File: src/rtl/demux1_3_stream_pkg.sv
`default_nettype none
// ============================================================================
// Module      : cgra_pkg
// Description : Shared CGRA interconnect constants: destination select codes
//               and the default datapath width.
// Revision    : 1.0 - initial release
// ============================================================================
package cgra_pkg;

    localparam int unsigned DEFAULT_WIDTH = 32;

    localparam logic [1:0] DEST_P1      = 2'b00;
    localparam logic [1:0] DEST_P2      = 2'b01;
    localparam logic [1:0] DEST_P3      = 2'b10;
    localparam logic [1:0] DEST_ILLEGAL = 2'b11;

endpackage : cgra_pkg
`default_nettype wire

File: src/rtl/demux1_3_stream_if.sv
`default_nettype none
// ============================================================================
// Module      : demux1_3_stream_if
// Description : Producer/consumer bundle for the 1-to-3 stream demux.
//               Statistics counters exist only with DEMUX1_3_STATS_EN.
// Revision    : 1.0 - initial release
// ============================================================================
interface demux1_3_stream_if #(
    parameter int unsigned WIDTH = cgra_pkg::DEFAULT_WIDTH
);
    logic             in_valid;
    logic             in_ready;
    logic [WIDTH-1:0] in_data;
    logic [1:0]       sel;
    logic             out_1_valid;
    logic             out_2_valid;
    logic             out_3_valid;
    logic             out_1_ready;
    logic             out_2_ready;
    logic             out_3_ready;
    logic [WIDTH-1:0] data_out_1;
    logic [WIDTH-1:0] data_out_2;
    logic [WIDTH-1:0] data_out_3;
    logic             sel_err;
`ifdef DEMUX1_3_STATS_EN
    logic [15:0]      cnt_1;
    logic [15:0]      cnt_2;
    logic [15:0]      cnt_3;
    logic [7:0]       cnt_drop;
`endif

    modport slave (
        input  in_valid, in_data, sel, out_1_ready, out_2_ready, out_3_ready,
        output in_ready, out_1_valid, out_2_valid, out_3_valid,
        output data_out_1, data_out_2, data_out_3, sel_err
`ifdef DEMUX1_3_STATS_EN
        , output cnt_1, cnt_2, cnt_3, cnt_drop
`endif
    );

    modport master (
        output in_valid, in_data, sel, out_1_ready, out_2_ready, out_3_ready,
        input  in_ready, out_1_valid, out_2_valid, out_3_valid,
        input  data_out_1, data_out_2, data_out_3, sel_err
`ifdef DEMUX1_3_STATS_EN
        , input cnt_1, cnt_2, cnt_3, cnt_drop
`endif
    );

endinterface : demux1_3_stream_if
`default_nettype wire

File: src/rtl/demux1_3_stream_slot.sv
`default_nettype none
// ============================================================================
// Module      : stream_slot
// Description : Single-entry valid/ready buffer; a fill wins over a drain so
//               the slot sustains one word per cycle.
// Revision    : 1.0 - initial release
// ============================================================================
module stream_slot #(
    parameter int unsigned WIDTH = cgra_pkg::DEFAULT_WIDTH
) (
    input  wire logic             clk,
    input  wire logic             rst,
    input  wire logic             i_fill,
    input  wire logic [WIDTH-1:0] i_data,
    input  wire logic             i_ready,
    output logic                  o_valid,
    output logic [WIDTH-1:0]      o_data
);

    logic             r_valid;
    logic [WIDTH-1:0] r_data;

    always_ff @(posedge clk or posedge rst) begin
        if (rst) begin
            r_valid <= 1'b0;
            r_data  <= '0;
        end else if (i_fill) begin
            r_valid <= 1'b1;
            r_data  <= i_data;
        end else if (r_valid && i_ready) begin
            // Drain only: data is held so the consumer bus stays quiet.
            r_valid <= 1'b0;
        end
    end

    assign o_valid = r_valid;
    assign o_data  = r_data;

endmodule : stream_slot
`default_nettype wire

File: src/rtl/demux1_3_stream.sv
`default_nettype none
// ============================================================================
// Module      : demux1_3_stream
// Description : Routes one producer word to one of three buffered consumer
//               ports. Optional counters enabled by DEMUX1_3_STATS_EN.
// Revision    : 1.0 - initial release
// ============================================================================
module demux1_3_stream
    import cgra_pkg::*;
#(
    parameter int unsigned WIDTH = DEFAULT_WIDTH
) (
    input  wire logic          clk,
    input  wire logic          rst,
    demux1_3_stream_if.slave   bus
);

    logic [2:0]       w_valid;
    logic [2:0]       w_ready;
    logic [2:0]       w_fill;
    logic [2:0]       w_free;
    logic [WIDTH-1:0] w_data [3];
    logic             w_illegal;
    logic             w_accept;
    logic             w_in_ready;
    logic             r_sel_err;

    assign w_ready   = {bus.out_3_ready, bus.out_2_ready, bus.out_1_ready};
    assign w_free    = ~w_valid | w_ready;
    assign w_illegal = (bus.sel == DEST_ILLEGAL);

    // Ready ignores in_valid so the producer never sees a combinational loop.
    always_comb begin
        w_in_ready = 1'b1;
        case (bus.sel)
            DEST_P1: w_in_ready = w_free[0];
            DEST_P2: w_in_ready = w_free[1];
            DEST_P3: w_in_ready = w_free[2];
            default: w_in_ready = 1'b1;
        endcase
    end

    assign w_accept  = bus.in_valid && w_in_ready;
    assign w_fill[0] = w_accept && (bus.sel == DEST_P1);
    assign w_fill[1] = w_accept && (bus.sel == DEST_P2);
    assign w_fill[2] = w_accept && (bus.sel == DEST_P3);

    generate
        for (genvar gi = 0; gi < 3; gi++) begin : g_slot
            stream_slot #(.WIDTH(WIDTH)) u_slot (
                .clk     (clk),
                .rst     (rst),
                .i_fill  (w_fill[gi]),
                .i_data  (bus.in_data),
                .i_ready (w_ready[gi]),
                .o_valid (w_valid[gi]),
                .o_data  (w_data[gi])
            );
        end
    endgenerate

    always_ff @(posedge clk or posedge rst) begin
        if (rst)
            r_sel_err <= 1'b0;
        else if (bus.in_valid && w_illegal)
            r_sel_err <= 1'b1;
    end

    assign bus.in_ready    = w_in_ready;
    assign bus.out_1_valid = w_valid[0];
    assign bus.out_2_valid = w_valid[1];
    assign bus.out_3_valid = w_valid[2];
    assign bus.data_out_1  = w_data[0];
    assign bus.data_out_2  = w_data[1];
    assign bus.data_out_3  = w_data[2];
    assign bus.sel_err     = r_sel_err;

`ifdef DEMUX1_3_STATS_EN
    logic [15:0] r_cnt_1;
    logic [15:0] r_cnt_2;
    logic [15:0] r_cnt_3;
    logic [7:0]  r_cnt_drop;

    always_ff @(posedge clk or posedge rst) begin
        if (rst) begin
            r_cnt_1    <= '0;
            r_cnt_2    <= '0;
            r_cnt_3    <= '0;
            r_cnt_drop <= '0;
        end else begin
            if (w_fill[0])                   r_cnt_1    <= r_cnt_1 + 16'd1;
            if (w_fill[1])                   r_cnt_2    <= r_cnt_2 + 16'd1;
            if (w_fill[2])                   r_cnt_3    <= r_cnt_3 + 16'd1;
            if (bus.in_valid && w_illegal)   r_cnt_drop <= r_cnt_drop + 8'd1;
        end
    end

    assign bus.cnt_1    = r_cnt_1;
    assign bus.cnt_2    = r_cnt_2;
    assign bus.cnt_3    = r_cnt_3;
    assign bus.cnt_drop = r_cnt_drop;
`endif

endmodule : demux1_3_stream
`default_nettype wire

File: src/flat_wrapper.sv
// flat-port wrapper written by rule: the top's interface ports become plain ports
module demux1_3_stream_flat import cgra_pkg::*;
#(
    parameter int unsigned WIDTH = DEFAULT_WIDTH
)
  (clk, rst, bus_in_valid, bus_in_data, bus_sel, bus_out_1_ready, bus_out_2_ready, bus_out_3_ready, bus_in_ready, bus_out_1_valid, bus_out_2_valid, bus_out_3_valid, bus_data_out_1, bus_data_out_2, bus_data_out_3, bus_sel_err);
  demux1_3_stream_if #(.WIDTH(WIDTH)) bus_i ();
  input  wire logic clk;
  input  wire logic rst;
  input wire logic [$bits(bus_i.in_valid)-1:0] bus_in_valid;
  input wire logic [$bits(bus_i.in_data)-1:0] bus_in_data;
  input wire logic [$bits(bus_i.sel)-1:0] bus_sel;
  input wire logic [$bits(bus_i.out_1_ready)-1:0] bus_out_1_ready;
  input wire logic [$bits(bus_i.out_2_ready)-1:0] bus_out_2_ready;
  input wire logic [$bits(bus_i.out_3_ready)-1:0] bus_out_3_ready;
  output wire logic [$bits(bus_i.in_ready)-1:0] bus_in_ready;
  output wire logic [$bits(bus_i.out_1_valid)-1:0] bus_out_1_valid;
  output wire logic [$bits(bus_i.out_2_valid)-1:0] bus_out_2_valid;
  output wire logic [$bits(bus_i.out_3_valid)-1:0] bus_out_3_valid;
  output wire logic [$bits(bus_i.data_out_1)-1:0] bus_data_out_1;
  output wire logic [$bits(bus_i.data_out_2)-1:0] bus_data_out_2;
  output wire logic [$bits(bus_i.data_out_3)-1:0] bus_data_out_3;
  output wire logic [$bits(bus_i.sel_err)-1:0] bus_sel_err;
  assign bus_i.in_valid = bus_in_valid;
  assign bus_i.in_data = bus_in_data;
  assign bus_i.sel = bus_sel;
  assign bus_i.out_1_ready = bus_out_1_ready;
  assign bus_i.out_2_ready = bus_out_2_ready;
  assign bus_i.out_3_ready = bus_out_3_ready;
  assign bus_in_ready = bus_i.in_ready;
  assign bus_out_1_valid = bus_i.out_1_valid;
  assign bus_out_2_valid = bus_i.out_2_valid;
  assign bus_out_3_valid = bus_i.out_3_valid;
  assign bus_data_out_1 = bus_i.data_out_1;
  assign bus_data_out_2 = bus_i.data_out_2;
  assign bus_data_out_3 = bus_i.data_out_3;
  assign bus_sel_err = bus_i.sel_err;
  demux1_3_stream #(.WIDTH(WIDTH)) u_core (.clk(clk), .rst(rst), .bus(bus_i));
endmodule
File: config.mk
export PLATFORM = asap7
export DESIGN_NAME = demux1_3_stream_flat
export DESIGN_NICKNAME = d
export VERILOG_FILES = /design/src/rtl/demux1_3_stream_pkg.sv /design/src/rtl/demux1_3_stream_if.sv /design/src/rtl/demux1_3_stream_slot.sv /design/src/rtl/demux1_3_stream.sv /design/src/flat_wrapper.sv
export SDC_FILE = /design/constraint.sdc
export NUM_CORES = 1
export LEC_CHECK = 0
export BUFFER_PORTS_ARGS = -buffer_cell BUFx2_ASAP7_75t_R
export CELL_PAD_IN_SITES_DETAIL_PLACEMENT = 0
export CELL_PAD_IN_SITES_GLOBAL_PLACEMENT = 2
export CORE_ASPECT_RATIO = 0.9
export CORE_MARGIN = 1.2
export CORE_UTILIZATION = 28
export CORNER = BC
export DETAILED_ROUTE_END_ITERATION = 8
export PLACE_DENSITY_LB_ADDON = 0.1
export RECOVER_POWER = 50
export SLEW_MARGIN = 20
export SYNTH_ARGS = -nofsm -noshare
export SYNTH_HDL_FRONTEND = slang
export SYNTH_SLANG_ARGS = --single-unit
export TNS_END_PERCENT = 100
File: constraint.sdc
# times in ps, capacitances in fF
create_clock -name clk -period 410 [get_ports clk]
set_input_delay 61.5 -clock clk [delete_from_list [all_inputs] [get_ports clk]]
set_output_delay 61.5 -clock clk [all_outputs]
set_load 10 [all_outputs]
==> Word level (Yosys, flattened, before mapping) <==
Cells that the tools add are included.
{ "totals": {"ff_bits": 100, "latchBits": 0, "ramBits": 0, "romBits": 0, "out_inout_bits": 101, "mem_count": 0} }
{ "classes": {"addsub": 0, "multipliers": 0, "n_div": 0, "order_cmp": 0, "eq_ne": 3, "n_shift": 0, "mux": 7, "bitwise_logic": 2, "reduce_logical": 12} }
{ "op_table": {"columns": ["op", "count"], "rows": [
  ["logical AND 1 bit", 8],
  ["2-to-1 mux 1 bit", 6],
  ["nonzero test 2 bit", 3],
  ["equality test 2 bit, second input constant", 2],
  ["inverter 3 bit", 1],
  ["bitwise OR 3 bit", 1],
  ["case mux 1 bit (3 select lines)", 1],
  ["equality test 2 x 1 -> 1 bit, second input constant", 1],
  ["logical NOT 2 bit", 1]
]} }

==> Longest topological paths before layout <==
Gate-level depths: netlist (run 1).
{ "depth": {"depth_word": 6, "ltp_mapped": 6} }

==> Modules after synthesis <==
From an unflattened synthesis (run 1), not the netlist that was laid out.
{ "unflattened": {"hier_cells": 441, "hier_area_um2": 65.902} }
{ "by_module_without_submodules": {"columns": ["module", "instances", "cells_each", "area_each_um2", "seq_area_each_um2"], "rows": [
  ["stream_slot", 3, 141, 21.403, 12.510],
  ["demux1_3_stream", 1, 18, 1.691, 0.379]
]} }

==> Least setup slack after synthesis (run 1) <==
Ideal clock, no wire load.
{ "synth_path": {"kind": "input to output", "start": "in bus_sel[1]", "end": "out bus_in_ready", "t_arrival_ps": 165.5, "path_slack_ps": 183.0, "stages": 4, "path_buffers": 1, "cell_sequence": "BUFx3 -> NOR2x1 -> AND2x2 -> AO221x1"} }
{ "synth_between": {"elab_chain_cells": 2, "elab_cells_between_ends": 4, "cone_classes": "eq/ne: 2; mux: 1; reduce/logical: 1"} }
{ "synth_rtl": {"columns": ["element", "line", "rtl"], "rows": [
  ["start: declaration", "flat_wrapper.sv:12", "input wire logic [$bits(bus_i.sel)-1:0] bus_sel;"],
  ["equality test 2 bit (tied with other cells)", "demux1_3_stream.sv:35", "case (bus.sel)"],
  ["case mux 1 bit (3 select lines) (*)", "demux1_3_stream.sv:35", null],
  ["end: declaration", "flat_wrapper.sv:16", "output wire logic [$bits(bus_i.in_ready)-1:0] bus_in_ready;"]
]} }
Every way passes the cells marked *; elsewhere a longest branch is shown, timed or not.

==> Final worst setup path (run 1) <==
{ "layout_path": {"start": "reg u_core.g_slot[0].u_slot.r_valid", "end": "out bus_in_ready"} }
{ "layout_between": {"elab_chain_cells": 3} }
{ "layout_rtl": {"columns": ["element", "line", "rtl"], "rows": [
  ["start: declaration", "demux1_3_stream_slot.sv:20", "logic r_valid;"],
  ["start signal: assignment", "demux1_3_stream_slot.sv:25", "r_valid <= 1'b0;"],
  ["start signal: assignment", "demux1_3_stream_slot.sv:28", "r_valid <= 1'b1;"],
  ["start signal: assignment", "demux1_3_stream_slot.sv:32", "r_valid <= 1'b0;"],
  ["inverter 3 bit", "demux1_3_stream.sv:29", "assign w_free = ~w_valid | w_ready;"],
  ["bitwise OR 3 bit", "demux1_3_stream.sv:29", null],
  ["case mux 1 bit (3 select lines)", "demux1_3_stream.sv:35", null]
]} }
No other way between the ends.

==> reports/metrics.csv, run 1 <==
stage,metric,value,unit
outcome,run status,completed,
power_and_ir_drop,clock share of power,17.7,%
timing,Slew Limit Fails,0,
finish,Layout area overhead,23.59,%
clock_network,Clock Root Buffer,BUFx4,
clock_network,CTS tree,built,
route,# DRC,0,
clock_network,Post-CTS Setup Inserts,0,
synth,synth warn,1,
synth,top-area cell type share of the netlist area,54.76,%
grt,vias in the first global route,4822,
clock_network,hold_buf cts,0,
power_and_ir_drop,internal power,0.6728,mW
place,routability cong.,0.5243,
route,M4 WL,154,um
power_and_ir_drop,peak supply drop,3.995,mV
route,starting DRC count in detailed routing,110,
place,post-place instance area,83.95,um^2
power_and_ir_drop,switching share of power,44.71,%
job,max cap viols,0,
route,Top Layer Used,M5,
power_and_ir_drop,Pleak,36.96,nW
clock_network,clk sinks,100,
synth,"area leader, netlist",DFFASRHQNx1,
critical_path,crit-path max FO,35,
synth,sequential share of the synthesized area,54.76,%
finish,Fill cells,1301,
power_and_ir_drop,Design Power,1.217,mW
critical_path,Crit. End Element,primary output,
floorplan,IO Count,141,
timing,Tcrit/Tclk final,73.33,%
route,wl on M2,830,um
finish,number of nets in the layout,740,
grt,Tot GR Track Use,7.068,%
timing,Fin Clk Skew,2.998,ps
synth,distinct cell type count after synthesis,22,
clock_network,maximum buffer depth of the clock tree,2,
synth,Post-Synthesis Cells,486,
synth,largest cells by area after synthesis,"DFFASRHQNx1, OA21x2, INVx1",
grt,largest net degree at the start of global routing,67,
hold_path,hold crit path type,in2reg,
timing,final critical-path required period,300.6,ps
timing,unrepaired setup endpoints after global routing,false,
route,First-pass DRT Iterations,4,
synth,mapped cell area,69.23,um^2
finish,multi-input gate area in the final layout,21.86,um^2
finish,"most common cell after layout, fill and taps aside",BUFx2,
clock_network,CTS buffer count,9,
finish,ANT cells,0,
floorplan,DIE WIDTH,18.97,um
floorplan,starting density of the core,28.73,%
clock_network,clock slew at reported path FFs,21,ps
timing,achievable clock frequency,3326,MHz
critical_path,Critical Path RT,349,ps
route,Antenna Violating Nets Remaining,0,
route,Avg WL per Cell,2.368,um
critical_path,kind of critical path,reg2out,
finish,Storage cell area,37.91,um^2
route,vias per cell,6.499,
power_and_ir_drop,pwr/cell area,14220,mW/mm^2
finish,share of layout cells above drive strength 1,32.95,%
synth,Mean Syn Cell Area,0.1424,um^2
route,M3 Routed Length,857,um
power_and_ir_drop,P_sw,0.5440,mW
power_and_ir_drop,Gate power share,44.7,%
finish,most frequent cells in the layout,"BUFx2, INVx1, DFFASRHQNx1, TIEHIx1, OA21x2",
finish,Final Cell Area,85.56,um^2
floorplan,row cnt,54,
floorplan,DIE AREA,328.6,um^2
grt,global-route wire length before repair,2.887,mm
floorplan,Die Span Y,17.32,um
power_and_ir_drop,Seq pwr share,37.6,%
critical_path,Critical Path AT,239,ps
timing,final hold vios,0,
synth,ys flop type,DFFASRHQNx1,
synth,Yosys reg bits,100,
floorplan,CORE AREA,240.9,um^2
clock_network,CTS resizes,0,
place,DPL Wire Length,1.372,mm
critical_path,Critical Path Source Type,register,
place,port buffer count,140,
timing,Max transition margin,28.32,%
clock_network,H-tree depth,3,
finish,Finished Layout Cells,812,
timing,endpoints failing setup,0,
route,Via Count,5277,
place,dpl cells,797,
route,wire length after detailed routing,1.923,mm
timing,post-route setup TNS,0,ps
grt,GR Overflow Total,0,
finish,fin util,35.51,%
clock_network,Skew-Pair Late Insertion Delay,49,ps
synth,Async SR Flop Fraction,100.0,%
timing,Least-Margin Pin Slew,229.4,ps
[layer usage]
metal,global-route usage (%),vias to the layer above
M3,13.12,311
M5,2.182,0
M7,0,-
M4,2.665,76
M1,-,1908
M2,16.86,2982
M6,0,0
[through the flow]
stage                     setup WS (ps)  hold WS, ps
after floorplan                   164.9        38.12
after global placement            92.69        39.49
after detailed placement          90.17        39.56
after CTS                         109.1        17.65
after global routing              95.86        17.18
final                             109.4        20.88
[worst max-delay path, stage by stage, from the launching register on]
cell and delay (ps):
DFFASRHQNx1 45, OR2x2 52, AND2x2 33, AO221x1 23, BUFx2 26
[sequential cells by signal, summed over array words and instances, names as in the netlist]
signal	count
u_core.bus.sel_err	1
u_core.g_slot.u_slot.o_data	96
u_core.g_slot.u_slot.o_valid	3
[synthesized netlist by cell type (all sizes together) (2+ instances only)]
library cell,instances
OA21,64
AND4,33
OR2,4
DFFASRHQN,100
NOR2,2
AO21,32
OR5,32
BUF,41
AOI21,32
NAND2,2
INV,136
[power groups by stage]
stage	registers [mW]	clock network, mW	logic [mW]
after detailed placement	0.468	0	0.549
after CTS	0.457	0.220	0.550
after global routing	0.462	0.228	0.564
final	0.457	0.215	0.545
after floorplan	0.466	0	0.434
after global placement	0.467	0	0.548
[kinds of logic after synthesis]
| logic type | share of synthesized area [%] |
|---|---|
| DFF | 54.76 |
| AOI/OAI and AO/OA | 19.42 |
| buffers and inverters | 13.61 |
| other | 0.06318 |
| and+or+nand+nor | 12.15 |
[cell type report]
| type | instances | share of cell area, % |
|---|---|---|
| Clock inverter | 3 | 0.2897 |
| Multi-Input combinational cell | 208 | 25.55 |
| Clock buffer | 12 | 1.687 |
| Tap cell | 108 | 3.681 |
| Timing Repair Buffer | 145 | 12.42 |
| Tie cell | 100 | 5.112 |
| Sequential cell | 100 | 44.31 |
| Inverter | 136 | 6.953 |
[path summary, 6_finish.rpt]
path                                                                    start                                        endpoint  slack [ps]  cells after the start
worst max register to register    u_core.g_slot[2].u_slot.o_valid$_DFFE_PP0P_   u_core.g_slot[2].u_slot.o_data[6]$_DFFE_PP0P_         172                      3
worst min-delay path                                          bus_out_3_ready     u_core.g_slot[2].u_slot.o_valid$_DFFE_PP0P_          21                      2
worst min register to register  u_core.g_slot[0].u_slot.o_data[6]$_DFFE_PP0P_   u_core.g_slot[0].u_slot.o_data[6]$_DFFE_PP0P_          40                      1
max in group asynchronous                                                 rst  u_core.g_slot[1].u_slot.o_data[25]$_DFFE_PP0P_         175                      3
worst max-delay path              u_core.g_slot[0].u_slot.o_valid$_DFFE_PP0P_                                    bus_in_ready         109                      4
min in group asynchronous                                                 rst   u_core.g_slot[0].u_slot.o_data[4]$_DFFE_PP0P_          60                      2
Note: power is estimated with default switching activity, not from simulation.
==> run 2, diff against run 1 <==
clock period = 260 ps   (was 410 ps; I/O delays follow)
==> run 2 against run 1 <==
  * Clock skew up 0.87 ps
  * Cell count up 1.7%
  * Hold slack worse by 17 ps
  * Register-to-register slack worse by 140 ps
  * Setup slack worse by 96 ps
  * Sequential power up 58%
  * Via count up 1.5%
  * Count of clock-buffer cells in the layout up 1
  * Utilization up 0.44 points
  * Non-clock buffer count up 13
  * Design area up 1.2%
  * Routed wire length up 3.6%
  * Critical endpoint unchanged
==> reports/metrics.csv, run 2 (synthesis gave the netlist of run 1 again) <==
stage,metric,value,unit,change
outcome,run status,completed,,
finish,Fill cells,1319,,+1.4%
grt,vias in the first global route,4921,,+2.1%
clock_network,clk sinks,100,,unchanged
critical_path,Crit. End Element,primary output,,
power_and_ir_drop,Pleak,37.91,nW,+2.6%
finish,most frequent cells in the layout,"BUFx2, INVx1, DFFASRHQNx1, TIEHIx1, OA21x2",,
timing,Fin Clk Skew,3.863,ps,+0.8653 ps
critical_path,Critical Path RT,221,ps,-127 ps
clock_network,CTS buffer count,9,,unchanged
route,# DRC,0,,unchanged
route,First-pass DRT Iterations,4,,unchanged
finish,Final Cell Area,86.61,um^2,+1.2%
floorplan,CORE AREA,240.9,um^2,unchanged
clock_network,Skew-Pair Late Insertion Delay,50,ps,about the same
hold_path,Hold Crit Endpoint,u_core.g_slot[2].u_slot.o_data[20]$_DFFE_PP0P_,,
critical_path,Critical Path Source Type,register,,
timing,achievable clock frequency,4051,MHz,
finish,max FFs per register,96,,unchanged
critical_path,RR Endpoint,u_core.g_slot[2].u_slot.o_data[13]$_DFFE_PP0P_,,
clock_network,Clock Root Buffer,BUFx4,,
route,vias per cell,6.485,,-0.20%
floorplan,DIE WIDTH,18.97,um,unchanged
place,DPL Wire Length,1.435,mm,+4.6%
hold_path,worst hold path depth,2,,unchanged
finish,number of nets in the layout,753,,+1.8%
route,Antenna Violating Nets Remaining,0,,unchanged
timing,post-route setup TNS,0,ps,unchanged
floorplan,starting density of the core,28.73,%,unchanged
grt,global route hottest layer,M2,,
route,Avg WL per Cell,2.412,um,+1.8%
power_and_ir_drop,pwr/cell area,21990,mW/mm^2,+55%
clock_network,CTS tree,built,,
critical_path,"slowest stage delay, CP",46,ps,-6 ps
floorplan,row cnt,54,,unchanged
critical_path,launch point of the worst reg-to-reg path,u_core.g_slot[2].u_slot.o_valid$_DFFE_PP0P_,,
hold_path,worst hold start,bus_in_data[20],,
timing,Tcrit/Tclk final,94.93,%,
grt,Tot GR Track Use,7.291,%,+0.22 points
critical_path,crit-path max FO,13,,-63%
finish,"most common cell after layout, fill and taps aside",BUFx2,,
place,port buffer count,140,,unchanged
timing,unrepaired setup endpoints after global routing,false,,
critical_path,Worst R2R Setup Slack,34,ps,-138 ps
place,routability cong.,0.5312,,+1.3%
grt,M4 Usage GRT,2.853,%,+0.19 points
route,wire length after detailed routing,1.992,mm,+3.6%
finish,Layout area overhead,25.11,%,
clock_network,clock slew at reported path FFs,22,ps,about the same
timing,Slew Limit Fails,0,,unchanged
timing,final hold vios,0,,unchanged
critical_path,Worst R2R Path Depth,3,,unchanged
clock_network,maximum buffer depth of the clock tree,2,,unchanged
finish,ANT cells,0,,unchanged
critical_path,worst-path cell chain,OR2x2 > AND2x2 > AO221x1 > BUFx2,,
floorplan,DIE AREA,328.6,um^2,unchanged
hold_path,hold crit path type,in2reg,,
critical_path,CP top delay family,simple AND/OR/NAND/NOR gates,,
grt,global-route wire length before repair,2.959,mm,+2.5%
critical_path,Critical Path AT,208,ps,-31 ps
critical_path,Crit path buffers/inverters,1,,unchanged
critical_path,CP max stage cell,DFFASRHQNx1,,
floorplan,IO Count,141,,unchanged
timing,endpoints failing setup,0,,unchanged
grt,M2 Track Usage GR,17.00,%,+0.14 points
critical_path,kind of critical path,reg2out,,
timing,Least-Margin Pin Slew,238.0,ps,+8.606 ps
grt,M3 Resource Use GR,13.70,%,+0.58 points
floorplan,Die Span Y,17.32,um,unchanged
finish,share of layout cells above drive strength 1,34.12,%,+1.2 points
timing,Max transition margin,25.64,%,-2.7 points
place,post-place instance area,85.09,um^2,+1.4%
grt,GR Overflow Total,0,,unchanged
job,max cap viols,0,,unchanged
route,Via Count,5357,,+1.5%
grt,largest net degree at the start of global routing,65,,-3.0%
route,starting DRC count in detailed routing,95,,-14%
clock_network,H-tree depth,3,,unchanged
timing,final critical-path required period,246.8,ps,
power_and_ir_drop,peak supply drop,6.153,mV,+54%
clock_network,Post-CTS Setup Inserts,0,,unchanged
-- run 2: cell count changes in the layout (fill, tap and decap cells not counted), sizes merged --
cell / delta
BUF: +14
-- run 2: worst reg2reg max path, stage delays in order (launching register included) --
cell	delay, ps
DFFASRHQNx1	55
OA211x2	30
NAND2x1	85
OA21x2	43
-- run 2: timing repair --
action	in CTS	in global routing
setup endpoints to repair	0	0
gates resized for setup	0	0
hold buffers	2	0
endpoints found under the hold margin	15	0
-- run 2: power breakdown --
part / switching (mW) / leakage (nW) / total (mW) / internal (mW)
sequential: 0.0531 / 12.3 / 0.722 / 0.669
clock: 0.197 / 1.16 / 0.319 / 0.122
combinational: 0.610 / 24.5 / 0.864 / 0.253
-- run 2: cell type report --
cell class                      instances  area, um^2  share of cell area (%)
Tie cell                              100       4.374                   5.051
Tap cell                              108       3.149                   3.636
Timing Repair Buffer                  158       11.85                   13.69
Multi-Input combinational cell        208       21.80                   25.17
Sequential cell                       100       37.91                   43.77
Clock buffer                           13       1.312                   1.515
Inverter                              136       5.949                   6.869
Clock inverter                          3      0.2624                  0.3030
-- run 2: worst max path at each step --
stage	cells past startpoint	slack (ps)	from	end
global placement	4	54	bus_in_valid	u_core.g_slot[2].u_slot.o_data[1]$_DFFE_PP0P_
detailed placement	4	50	bus_sel[0]	u_core.g_slot[2].u_slot.o_data[13]$_DFFE_PP0P_
floorplan	1	37	rst	u_core.bus.sel_err$_DFFE_PP0P_
finish	4	13	u_core.g_slot[0].u_slot.o_valid$_DFFE_PP0P_	bus_in_ready
global route	4	5	u_core.g_slot[0].u_slot.o_valid$_DFFE_PP0P_	bus_in_ready
CTS	4	11	u_core.g_slot[0].u_slot.o_valid$_DFFE_PP0P_	bus_in_ready
-- run 2: per-layer routing --
metal | vias to the layer above | wire (um)
M1 | 1935 | -
M2 | 3019 | 808
M5 | 0 | 92
M6 | 0 | 0
M7 | - | 0
M4 | 81 | 185
M3 | 322 | 905
-- run 2: metrics by stage --
stage,hold slack [ps],util (%),instances,power (mW),setup slack (ps)
floorplan,34.56,-,585,1.420,37.45
global placement,39.49,35.32,808,1.607,53.67
detailed placement,39.50,35.32,808,1.609,50.14
CTS,1.706,36.03,826,1.923,10.73
global route,0.08056,35.95,826,1.965,4.633
finish,3.492,35.95,826,1.905,13.17
